## src/rtl/rf_wport_arbiter.sv

```systemverilog
// rf_wport_arbiter: shares the regfile write port between pipeline writeback and a buffered long-latency port, with a busy scoreboard
module rf_wport_arbiter #(
  parameter int DEPTH = 2,
  parameter int STARVE_MAX = 4
) (
  input  logic        clk,
  input  logic        rst,
  input  logic        wa_we_i,
  input  logic [4:0]  wa_waddr_i,
  input  logic [31:0] wa_wdata_i,
  input  logic        wb_valid_i,
  output logic        wb_ready_o,
  input  logic [4:0]  wb_waddr_i,
  input  logic [31:0] wb_wdata_i,
  input  logic        iss_valid_i,
  input  logic [4:0]  iss_waddr_i,
  input  logic        re1_i,
  input  logic        re2_i,
  input  logic [4:0]  raddr1_i,
  input  logic [4:0]  raddr2_i,
  output logic        rd_stall_o,
  output logic        pipe_hold_o,
  output logic        we_o,
  output logic [4:0]  waddr_o,
  output logic [31:0] wdata_o
);
  localparam int AW = $clog2(DEPTH);
  localparam int SW = $clog2(STARVE_MAX + 1);
  logic [4:0]    fa [DEPTH];
  logic [31:0]   fd [DEPTH];
  logic [AW-1:0] rp, wp;
  logic [AW:0]   cnt;
  logic [31:1]   busy;
  logic [31:0]   busy_x, set_v, clr_v, busy_nxt;
  logic [SW-1:0] starve, starve_nxt;
  logic          a_act, empty, full, drain, push;
  logic [4:0]    head_a;
  assign a_act      = wa_we_i & (wa_waddr_i != 5'd0) & !rst;
  assign empty      = cnt == '0;
  assign full       = cnt == (AW+1)'(DEPTH);
  assign drain      = !a_act & !empty;
  assign wb_ready_o = !full & !rst;
  assign push       = wb_valid_i & wb_ready_o & (wb_waddr_i != 5'd0);
  assign head_a     = fa[rp];
  assign we_o       = a_act | drain;
  assign waddr_o    = a_act ? wa_waddr_i : drain ? head_a : 5'd0;
  assign wdata_o    = a_act ? wa_wdata_i : drain ? fd[rp] : 32'd0;
  assign busy_x     = {busy, 1'b0};
  assign rd_stall_o = (re1_i & busy_x[raddr1_i] & !(drain & head_a == raddr1_i))
                    | (re2_i & busy_x[raddr2_i] & !(drain & head_a == raddr2_i))
                    | (iss_valid_i & busy_x[iss_waddr_i] & !(drain & head_a == iss_waddr_i));
  // scoreboard and starvation next-state: issue beats drain on the same register
  always_comb begin
    set_v      = iss_valid_i ? 32'd1 << iss_waddr_i : 32'd0;
    clr_v      = drain ? 32'd1 << head_a : 32'd0;
    busy_nxt   = (busy_x & ~clr_v) | set_v;
    starve_nxt = (empty | drain) ? '0 : (starve == SW'(STARVE_MAX)) ? starve : starve + 1'b1;
  end
  // FIFO storage needs no reset; validity comes from the pointers
  always_ff @(posedge clk) begin
    if (push) begin
      fa[wp] <= wb_waddr_i;
      fd[wp] <= wb_wdata_i;
    end
  end
  // pointers, occupancy, busy bitmap, starvation counter and hold flag
  always_ff @(posedge clk or posedge rst) begin
    if (rst) begin
      rp          <= '0;
      wp          <= '0;
      cnt         <= '0;
      busy        <= '0;
      starve      <= '0;
      pipe_hold_o <= 1'b0;
    end else begin
      if (push) wp <= wp + 1'b1;
      if (drain) rp <= rp + 1'b1;
      cnt         <= cnt + (AW+1)'(push) - (AW+1)'(drain);
      busy        <= busy_nxt[31:1];
      starve      <= starve_nxt;
      pipe_hold_o <= drain ? 1'b0 : (pipe_hold_o | (starve_nxt == SW'(STARVE_MAX)));
    end
  end
endmodule
```

## config.mk

```make
export PLATFORM = asap7
export DESIGN_NAME = rf_wport_arbiter
export DESIGN_NICKNAME = d
export VERILOG_FILES = /design/src/rtl/rf_wport_arbiter.sv
export SDC_FILE = /design/constraint.sdc
export NUM_CORES = 1
export LEC_CHECK = 0
export ABC_AREA = 1
export ABC_CLOCK_PERIOD_IN_PS = 610
export BUFFER_PORTS_ARGS = -buffer_cell BUFx3_ASAP7_75t_R
export CAP_MARGIN = 20
export CORE_ASPECT_RATIO = 1.1
export CORE_MARGIN = 1.5
export CORE_UTILIZATION = 58
export CORNER = WC
export CTS_CLUSTER_DIAMETER = 20
export DETAILED_ROUTE_END_ITERATION = 10
export PLACE_DENSITY_LB_ADDON = 0.25
export SETUP_SLACK_MARGIN = 5.0
export SYNTH_ARGS = -nofsm -noshare
export SYNTH_HDL_FRONTEND = slang
export SYNTH_SLANG_ARGS = --single-unit
```

## constraint.sdc

```tcl
# times in ps, capacitances in fF
create_clock -name clk -period 610 [get_ports clk]
set_input_delay 91.5 -clock clk [delete_from_list [all_inputs] [get_ports clk]]
set_output_delay 91.5 -clock clk [all_outputs]
set_load 5 [all_outputs]
```

==> results of run 1 <==
==> metal layers <==
metal  up-vias  track usage
M1        3347            -
M2        4645       0.2205
M3         596       0.2189
M4          99      0.05045
M5           0      0.03456
M6           0            0
M7           -            0
==> flip-flops by register name (all words and copies together), names as in the netlist <==
signal       count
starve           3
fa              10
busy            31
rp               1
wp               1
cnt              2
pipe_hold_o      1
fd              64
==> logic make-up after synthesis <==
kind of cell    after synthesis  share of synthesized area
compound gates              321                     0.3210
simple gates                292                     0.2376
buf+inv                     156                    0.09620
flops                       113                     0.3260
xor+xnor                     13                    0.01882
other cells                   1                  0.0003921
==> worst min path at each step <==
stage               slack [ps]  depth (start not counted)           to
CTS                       0.08                          2    fd[0][25]
global placement            88                          1  pipe_hold_o
floorplan                   81                          1  pipe_hold_o
finish                      25                          3     busy[16]
detailed placement          89                          1  pipe_hold_o
global route                20                          3     busy[16]
==> cells in the final DEF, fill, tap and decap left out, types with 47 or more instances in the layout <==
cell type / Yosys / layout
AO21x1: 47 / 47
OA21x2: 79 / 79
BUFx3: 16 / 141
OAI21x1: 88 / 88
AOI21x1: 55 / 55
NOR2x1: 113 / 105
DFFHQNx1: 74 / 74
BUFx2: 34 / 57
INVx1: 86 / 84
NAND2x1: 118 / 116
==> cell type report <==
type	count	area, µm²	area share
Clock buffer	21	4.753	0.03493
Clock inverter	11	2.085	0.01532
Inverter	94	4.432	0.03258
Multi-Input combinational cell	626	65.11	0.4786
Sequential cell	113	36.36	0.2673
Tap cell	106	3.091	0.02272
Tie cell	39	1.706	0.01254
Timing Repair Buffer	211	18.52	0.1361
==> per-stage QoR <==
stage	hold slack [ps]	instances
global placement	87.78	1141
floorplan	81.48	934
detailed placement	88.72	1141
CTS	0.07978	1184
finish	25.19	1221
global route	20.15	1221
==> power groups by stage <==
stage	registers, mW	clock network (mW)	logic, mW
after floorplan	0.386	0	0.570
after global placement	0.397	0	0.659
after detailed placement	0.398	0	0.664
after CTS	0.393	0.229	0.694
after global routing	0.399	0.236	0.739
final	0.393	0.228	0.710
==> synthesized netlist by cell type <==
cell type and instances:
OR3x1 17, BUFx4f 1, OAI21x1 88, INVx4 1, AND2x2 11, DFFASRHQNx1 39
NOR2x1 113, AO21x1 47, NOR2x2 2, BUFx3 16, NAND3x1 3, AND4x1 1
INVx5 1, XOR2x2 12, NOR3x1 3, BUFx2 34, OR2x2 3, XOR2x1 1
AO32x1 4, AOI21x1 55, OAI22x1 15, NAND2x1 118, AO22x1 32, INVx2 5
BUFx6f 4, OR4x1 15, TIEHIx1 1, AO21x2 1, INVx3 1, AND2x4 1
DFFHQNx1 74, NAND2x2 2, AND3x1 3, BUFx12f 7, INVx1 86, OA21x2 79
==> timing repair <==
item	in CTS	in global routing
pin swaps	14	9
hold buffers	2	36
endpoints found under the hold margin	10	74
gates resized for setup	26	15
setup endpoints to repair	38	38
setup buffers	9	1
==> worst max-delay path, delay by kind of cell, from the launching register on <==
family,cells,cell delay (ps)
AND/OR/NAND/NOR,5,130
buffers and inverters,3,115
flip-flops,1,92
XOR/XNOR,1,57
AO/OA/AOI/OAI,1,16
==> impl_metrics.csv, run 1 <==
group,metric,value,unit
run_status,status,"finished, violations left",
run_status,violations,"setup timing",
finish,area_growth,21.97,%
synth,syn_inst,896,
routing,routedWlPerCell,2.088,µm
critical_path,crit_fanout,4,
critical_path,ff2ff_path_depth,9,
clocking,cts_tree,"built",
global_route,grt_max_degree,51,
floorplan,die_h,17.54,µm
routing,vias_per_cell,7.115,
critical_path,arrival,536,ps
critical_path,endpoint_kind,"output port",
synth,synthTopCellsByArea,"DFFHQNx1 (19%), DFFASRHQNx1 (13%), NAND2x1 (9.3%), OAI21x1 (9.2%), NOR2x1 (8.9%)",
place,globalplace.congestion,0.6073,
timing,tns,-215.0,ps
clocking,clockRootBuffer,"BUFx4",
routing,dr.pass1.iters,3,
finish,nNetsFinal,1198,
critical_path,crit_slowest_cell,"DFFASRHQNx1",
timing,finalHoldViolations,0,
timing,final.setup_skew,7.880,ps
place,post-place-ws,49.15,ps
routing,vias,8687,
synth,ys_seq_area_frac,0.3260,
place,dpl.hpwl,1919,µm
routing,wl,2550,µm
synth,syn_area,111.6,µm²
clocking,clkSlewWorstSetupHoldPaths,22,ps
finish,utilization,0.7216,
timing,max_freq,1594,MHz
power_and_ir_drop,swShare,0.4114,
synth,ys_ff_latch,113,
critical_path,cp_cell_sequence,"BUFx6f > BUFx2 > NOR2x2 > NOR2x1 > XOR2x2 > AND3x1 > NAND2x1 > OAI21x1 > NAND3x1 > BUFx3",
synth,ys_warn_count,1,
power_and_ir_drop,p_switching,547.7,µW
timing,setup_slack,-17.20,ps
clocking,numCtsBuffers,17,
synth,synthDistinctLibCells,36,
worst_hold_path,hp-start,"iss_waddr_i[3]",
global_route,grt_first_pass_wirelength,3917,µm
critical_path,startpoint_type,"register",
power_and_ir_drop,p_int,782.3,µW
critical_path,crit_path_max_incr_delay,92,ps
clocking,clk_latency,123,ps
critical_path,r2r_setup_slack,104,ps
global_route,gr-total-overflow,0,
worst_hold_path,hp-class,"in -> reg",
clocking,clockBufferDepth,2,
finish,antennaDiodeCount,0,
finish,stdcell_area,136.1,µm²
finish,fill_cells,964,
timing,worst_pin_slew,212.7,ps
global_route,grtUsageTotal,0.1075,
global_route,grt_pass1_vias,7818,
routing,ant_nets,0,
power_and_ir_drop,ir_drop,0.003175,V
critical_path,timing.rr.end,"fd[0][3]",
place,place_area,124.0,µm²
critical_path,worstSetupStartpoint,"rp",
routing,drc_errors,0,
power_and_ir_drop,clkPwrFrac,0.171,
floorplan,initial_utilization,0.5916,
finish,layout-drive-gt1-share,0.3354,
routing,drt_iter0_markers,148,
critical_path,required,519,ps
power_and_ir_drop,power_frac_seq,0.295,
timing,setup-violations-final,21,
timing,min_period,627.2,ps
run,cap_violations,0,
timing,finalCritPeriodShare,1.028,
routing,wl_m3,1259,µm
place,numPortBuffers,136,
power_and_ir_drop,power,1.331,mW
routing,m4_length,310,µm
critical_path,path_class,"reg -> out",
synth,syn_avg_cell_area,0.1245,µm²
power_and_ir_drop,combinationalPowerShare,0.533,
clocking,cts.sinks,113,
floorplan,die_w,16.22,µm
floorplan,rows,53,
routing,topRoutingLayerUsed,"M5",
power_and_ir_drop,p_leak,1425,nW
synth,synth_top_area_frac,0.1934,
floorplan,ios,137,
timing,slew_headroom,0.3353,
critical_path,setup.worst_path.end,"rd_stall_o",
floorplan,coreArea,188.5,µm²
routing,wl_m2,871,µm
timing,maxSlewViolCount,0,
critical_path,r2r-start,"cnt[0]",
synth,yosysTopAreaCell,"DFFHQNx1",
timing,rsz0062_at_grt,"true",
power_and_ir_drop,p_per_area,9786,mW/mm²
clocking,htreeDepth,4,
floorplan,die_area,284.6,µm²
Note: power is estimated with default switching activity, not from simulation.
==> inputs of run 2 (changes only) <==
==> constraint.sdc (replaced) <==
# times in ps, capacitances in fF
create_clock -name clk -period 610 [get_ports clk]
set_input_delay 122 -clock clk [delete_from_list [all_inputs] [get_ports clk]]
set_output_delay 122 -clock clk [all_outputs]
set_load 5 [all_outputs]
==> run 2 against run 1 <==
The run still ends with setup timing unresolved. Via count fell by 0.89%. Largest power group unchanged. Sequential power rose by 1%. Routed wire length rose by 5.1%. Die area did not move. Combinational power rose by 6.9%. Sequential share of layout area fell by 0.11 points. Critical endpoint unchanged.
==> impl_metrics.csv, run 2 (synthesis results as in run 1) <==
group,metric,value,unit
run_status,status,"finished, violations left",
run_status,violations,"setup timing",
finish,layout-drive-gt1-share,0.3315,
finish,largest_register_ffs,64,
global_route,gr-total-overflow,0,
critical_path,r2r-start,"cnt[0]",
routing,vias_per_cell,7.116,
critical_path,required,488,ps
worst_hold_path,hp-class,"in -> reg",
timing,finalHoldViolations,0,
critical_path,ff2ff_path_depth,9,
clocking,cts_tree,"built",
place,dpl.hpwl,1907,µm
global_route,grtUsageTotal,0.1079,
finish,reg_top3,"fd x64, busy x31, fa x10",
timing,finalCritPeriodShare,1.117,
routing,dr.pass1.iters,4,
worst_hold_path,hp-start,"wb_wdata_i[8]",
finish,largest-register,"fd",
critical_path,path_class,"reg -> out",
finish,utilization,0.7246,
routing,m4_length,324,µm
clocking,htreeDepth,4,
global_route,grt_first_pass_wirelength,3925,µm
place,globalplace.congestion,0.5889,
clocking,clockBufferDepth,2,
timing,rsz0062_at_grt,"true",
critical_path,timing.rr.end,"busy[6]",
critical_path,arrival,559,ps
routing,wl_m2,894,µm
timing,min_period,681.3,ps
finish,antennaDiodeCount,0,
clocking,numCtsBuffers,17,
routing,ant_nets,0,
floorplan,rows,53,
critical_path,startpoint_type,"register",
clocking,clkSlewWorstSetupHoldPaths,23,ps
floorplan,coreArea,188.5,µm²
finish,area_growth,22.47,%
place,numPortBuffers,136,
finish,nNetsFinal,1187,
timing,max_freq,1468,MHz
routing,routedWlPerCell,2.215,µm
timing,tns,-1482,ps
power_and_ir_drop,p_per_area,10160,mW/mm²
floorplan,die_area,284.6,µm²
timing,setup_slack,-71.34,ps
clocking,cts.sinks,113,
clocking,clockRootBuffer,"BUFx4",
global_route,grt_pass1_vias,7805,
timing,slew_headroom,0.4728,
floorplan,ios,137,
floorplan,initial_utilization,0.5916,
finish,final_cell_mix,"BUFx3 (144), NAND2x1 (116), NOR2x1 (104)",
critical_path,crit_fanout,5,
critical_path,endpoint_kind,"output port",
global_route,grt_max_degree,66,
clocking,clk_latency,122,ps
floorplan,die_h,17.54,µm
routing,wl_m3,1345,µm
power_and_ir_drop,ir_drop,0.004010,V
power_and_ir_drop,p_leak,1466,nW
routing,drt_iter0_markers,158,
finish,final_common_cell,"BUFx3",
routing,drc_errors,0,
floorplan,die_w,16.22,µm
timing,maxSlewViolCount,0,
routing,wl,2680,µm
timing,worst_pin_slew,168.7,ps
worst_hold_path,holdPathStages,2,
timing,final.setup_skew,7.737,ps
worst_hold_path,worstHoldEndpoint,"fd[0][8]",
timing,setup-violations-final,38,
critical_path,r2r_setup_slack,69,ps
run,cap_violations,0,
routing,vias,8610,
-- run 2: cell count changes in the layout (fill, tap and decap cells not counted), sizes merged --
cell and change:
CKINVDC -3, INV +3, BUF -11
-- run 2: cell type report --
cell class | count | area [µm²]
Multi-Input combinational cell | 626 | 65.06
Fill cell | 976 | 51.93
Sequential cell | 113 | 36.36
Timing Repair Buffer | 199 | 19.41
Clock buffer | 22 | 5.190
Inverter | 94 | 4.520
Tap cell | 106 | 3.091
Tie cell | 39 | 1.706
Clock inverter | 10 | 1.181
Timing Repair inverter | 1 | 0.1021
-- run 2: stage by stage --
step | hold slack [ps] | total power [mW] | instances | setup slack, ps | area, µm²
6_report | 33.54 | 1.389 | 1210 | -71.34 | 136.6
4_1_cts | 31.64 | 1.331 | 1192 | -69.68 | 133.2
3_5_place_dp | 87.46 | 1.063 | 1146 | 21.57 | 124.7
5_1_grt | 25.23 | 1.430 | 1210 | -94.10 | 136.6
2_1_floorplan | 81.48 | 0.9552 | 934 | 22.43 | 113.2
3_3_place_gp | 88.24 | 1.058 | 1146 | 25.35 | 124.7
-- run 2: worst max-delay path: stages, from the launching register on --
cell         delay [ps]
DFFASRHQNx1         122
INVx2                44
BUFx6f               40
NOR2x2               20
NOR2x1               26
XOR2x2               44
AND3x1               26
NAND2x1              24
OAI21x1              23
NAND3x1              27
BUFx3                40
-- run 2: power breakdown --
part,switching [mW],internal [mW],total (mW)
Clock,0.0817,0.151,0.232
Combinational,0.397,0.362,0.759
Sequential,0.0833,0.313,0.397
-- run 2: routing by layer --
layer  GRT usage  vias to the layer above  part of all wire
M5       0.03556                        0             0.043
M7             0                        -                 0
M4       0.04536                       95              0.12
M3        0.2213                      553              0.50
M2        0.2241                     4637              0.33
M6             0                        0                 0
M1             -                     3325                 -
-- run 2: repair_timing --
| action | 4_1_cts | 5_1_grt |
|---|---|---|
| cloned | 1 | 5 |
| pin swaps | 13 | 26 |
| endpoints found under the setup margin | 38 | 38 |
| hold buffers | 0 | 0 |
| gates resized for setup | 30 | 34 |
| setup buffers | 13 | 16 |
-- run 2: worst max-delay path by stage --
stage               from          end  slack [ps]  depth (start not counted)
floorplan            rst  wdata_o[22]          22                          7
global placement     rst   wdata_o[1]          25                          9
detailed placement   rst  wdata_o[24]          22                          9
CTS                   rp   rd_stall_o         -70                         12
global route          rp   rd_stall_o         -94                         10
finish                rp   rd_stall_o         -71                         10
==> inputs of run 3 (changes only) <==
--- a/config.mk
+++ b/config.mk
@@ -6,15 +6,16 @@
 export NUM_CORES = 1
 export LEC_CHECK = 0
 export ABC_AREA = 1
-export ABC_CLOCK_PERIOD_IN_PS = 610
+export ABC_CLOCK_PERIOD_IN_PS = 830
 export BUFFER_PORTS_ARGS = -buffer_cell BUFx3_ASAP7_75t_R
 export CAP_MARGIN = 20
 export CORE_ASPECT_RATIO = 1.1
 export CORE_MARGIN = 1.5
-export CORE_UTILIZATION = 58
+export CORE_UTILIZATION = 63
 export CORNER = WC
 export CTS_CLUSTER_DIAMETER = 20
 export DETAILED_ROUTE_END_ITERATION = 10
+export GPL_TIMING_DRIVEN = 0
 export PLACE_DENSITY_LB_ADDON = 0.25
 export SETUP_SLACK_MARGIN = 5.0
 export SYNTH_ARGS = -nofsm -noshare
==> constraint.sdc (replaced) <==
# times in ps, capacitances in fF
create_clock -name clk -period 830 [get_ports clk]
set_input_delay 166 -clock clk [delete_from_list [all_inputs] [get_ports clk]]
set_output_delay 166 -clock clk [all_outputs]
set_load 5 [all_outputs]
==> run 3 against run 2 <==
The flow now finishes without violations. Critical path depth shrank 1. Core utilization increased by 4.9 points. Clock skew decreased by 0.67 ps. Sequential cell count unchanged. Clock power fell by 14%. Combinational power fell by 32%. Power shrank 27%. Final cell count shrank 1.2%. Final area shrank 1.5%. Global-route usage grew 1.6 points. Sequential power is 27% lower. Sequential share of layout area grew 0.39 points. Largest power group unchanged. Highest routed layer unchanged.
==> impl_metrics.csv, run 3 (synthesis results as in run 1) <==
group,metric,value,unit
run,cap_violations,0,
clocking,cts-resized-gates,0,
clocking,clkSlewWorstSetupHoldPaths,22,ps
clocking,cts_tree,"built",
routing,vias_per_cell,7.327,
global_route,gr-total-overflow,0,
routing,dr.pass1.iters,4,
finish,final_common_cell,"BUFx3",
critical_path,cp_common_cell,"BUFx3",
floorplan,die_h,16.96,µm
floorplan,rows,51,
timing,finalCritPeriodShare,0.9688,
clocking,numCtsBuffers,17,
critical_path,crit_slowest_cell,"NAND2x2",
timing,maxSlewViolCount,0,
finish,area_growth,20.69,%
finish,utilization,0.7738,
timing,setup-violations-final,0,
floorplan,initial_utilization,0.6411,
finish,reg_top3,"fd x64, busy x31, fa x10",
critical_path,required,664,ps
place,dpl.hpwl,2092,µm
routing,routedWlPerCell,2.278,µm
floorplan,coreArea,174.0,µm²
finish,largest-register,"fd",
critical_path,startpoint_type,"input pin",
power_and_ir_drop,p_leak,1454,nW
finish,final_cell_mix,"BUFx3 (144), NAND2x1 (118), NOR2x1 (113)",
global_route,grtUsageTotal,0.1240,
clocking,clockBufferDepth,2,
finish,antennaDiodeCount,0,
floorplan,ios,137,
clocking,htreeDepth,4,
clocking,cts.sinks,113,
power_and_ir_drop,ir_drop,0.002130,V
finish,largest_register_ffs,64,
timing,final.setup_skew,7.070,ps
routing,drt_iter0_markers,283,
timing,rsz0062_at_grt,"false",
routing,vias,8763,
floorplan,die_area,266.0,µm²
floorplan,die_w,15.69,µm
run_status,status,"finished, final reports clean",
timing,slew_headroom,0.4914,
clocking,clk_latency,123,ps
clocking,cts_setup_buffers,0,
critical_path,cp_cell_sequence,"BUFx3 > INVx4 > AND2x4 > OAI21x1 > NAND2x2 > INVx5 > BUFx2 > AO22x1 > BUFx3",
place,numPortBuffers,128,
worst_hold_path,hp-class,"in -> async",
place,globalplace.congestion,0.5948,
timing,tns,0,ps
critical_path,arrival,638,ps
critical_path,crit_fanout,41,
routing,wl,2725,µm
critical_path,path_class,"in -> out",
power_and_ir_drop,p_per_area,7492,mW/mm²
global_route,grt_first_pass_wirelength,4165,µm
routing,drc_errors,0,
clocking,clockRootBuffer,"BUFx4",
routing,ant_nets,0,
critical_path,endpoint_kind,"output port",
finish,nNetsFinal,1177,
timing,max_freq,1244,MHz
critical_path,crit_path_max_incr_delay,76,ps
global_route,grt_pass1_vias,8089,
finish,fill_cells,895,
timing,min_period,804.1,ps
clocking,hold_buffers,0,
global_route,grt_max_degree,42,
timing,finalHoldViolations,0,
finish,layout-drive-gt1-share,0.3117,
timing,worst_pin_slew,162.8,ps
## run 3: cell count changes in the layout (fill, tap and decap cells not counted), sizes merged
cell and delta:
BUF -3, INV -6, CKINVDC -1
## run 3: report_power, final
group,switching [mW],internal (mW)
registers,0.0608,0.230
clock network,0.0569,0.142
logic,0.281,0.237
total,0.398,0.609
## run 3: area by class of cell
cell class                 instances  area (µm²)  share of cell area
tie                               39       1.706             0.01267
sequential                       113       36.36              0.2701
clock inverter                     4      0.3645            0.002707
tap                              102       2.974             0.02209
clock buffer                      28       6.882             0.05112
buffer                            62       6.415             0.04765
timing repair buffer             128       11.20             0.08317
inverter                          94       4.316             0.03206
multi-input combinational        626       64.41              0.4784
## run 3: final timing paths
check	startpoint	to	cells past startpoint	slack (ps)
max in group asynchronous	rst	pipe_hold_o	2	704
min in group clk	wb_wdata_i[0]	fd[0][0]	2	76
min reg2reg	pipe_hold_o	pipe_hold_o	1	87
max reg2reg	cnt[0]	busy[14]	8	331
max	rst	wdata_o[24]	9	26
min	rst	busy[24]	2	74
## run 3: per-stage QoR
step	std cells	area, µm²	worst slack (ps)	power [mW]	hold WS (ps)
floorplan	934	113.2	154.4	0.7023	81.48
global placement	1164	127.4	39.90	0.8023	84.94
detailed placement	1164	127.4	33.94	0.8070	86.76
CTS	1196	134.6	31.88	1.006	75.67
global route	1196	134.6	10.02	1.035	70.55
finish	1196	134.6	25.93	1.009	73.57
## run 3: worst max-delay path, delay by kind of cell
| family | cells | cell delay, ps |
|---|---|---|
| AND/OR/NAND/NOR | 2 | 136 |
| AO/OA/AOI/OAI | 2 | 104 |
| buffers and inverters | 5 | 221 |
## run 3: per-layer routing
layer | routed length (µm) | track usage
M7 | 0 | 0
M6 | 0 | 0
M3 | 1367 | 0.2590
M4 | 338 | 0.04756
M2 | 901 | 0.2577
M5 | 118 | 0.03916
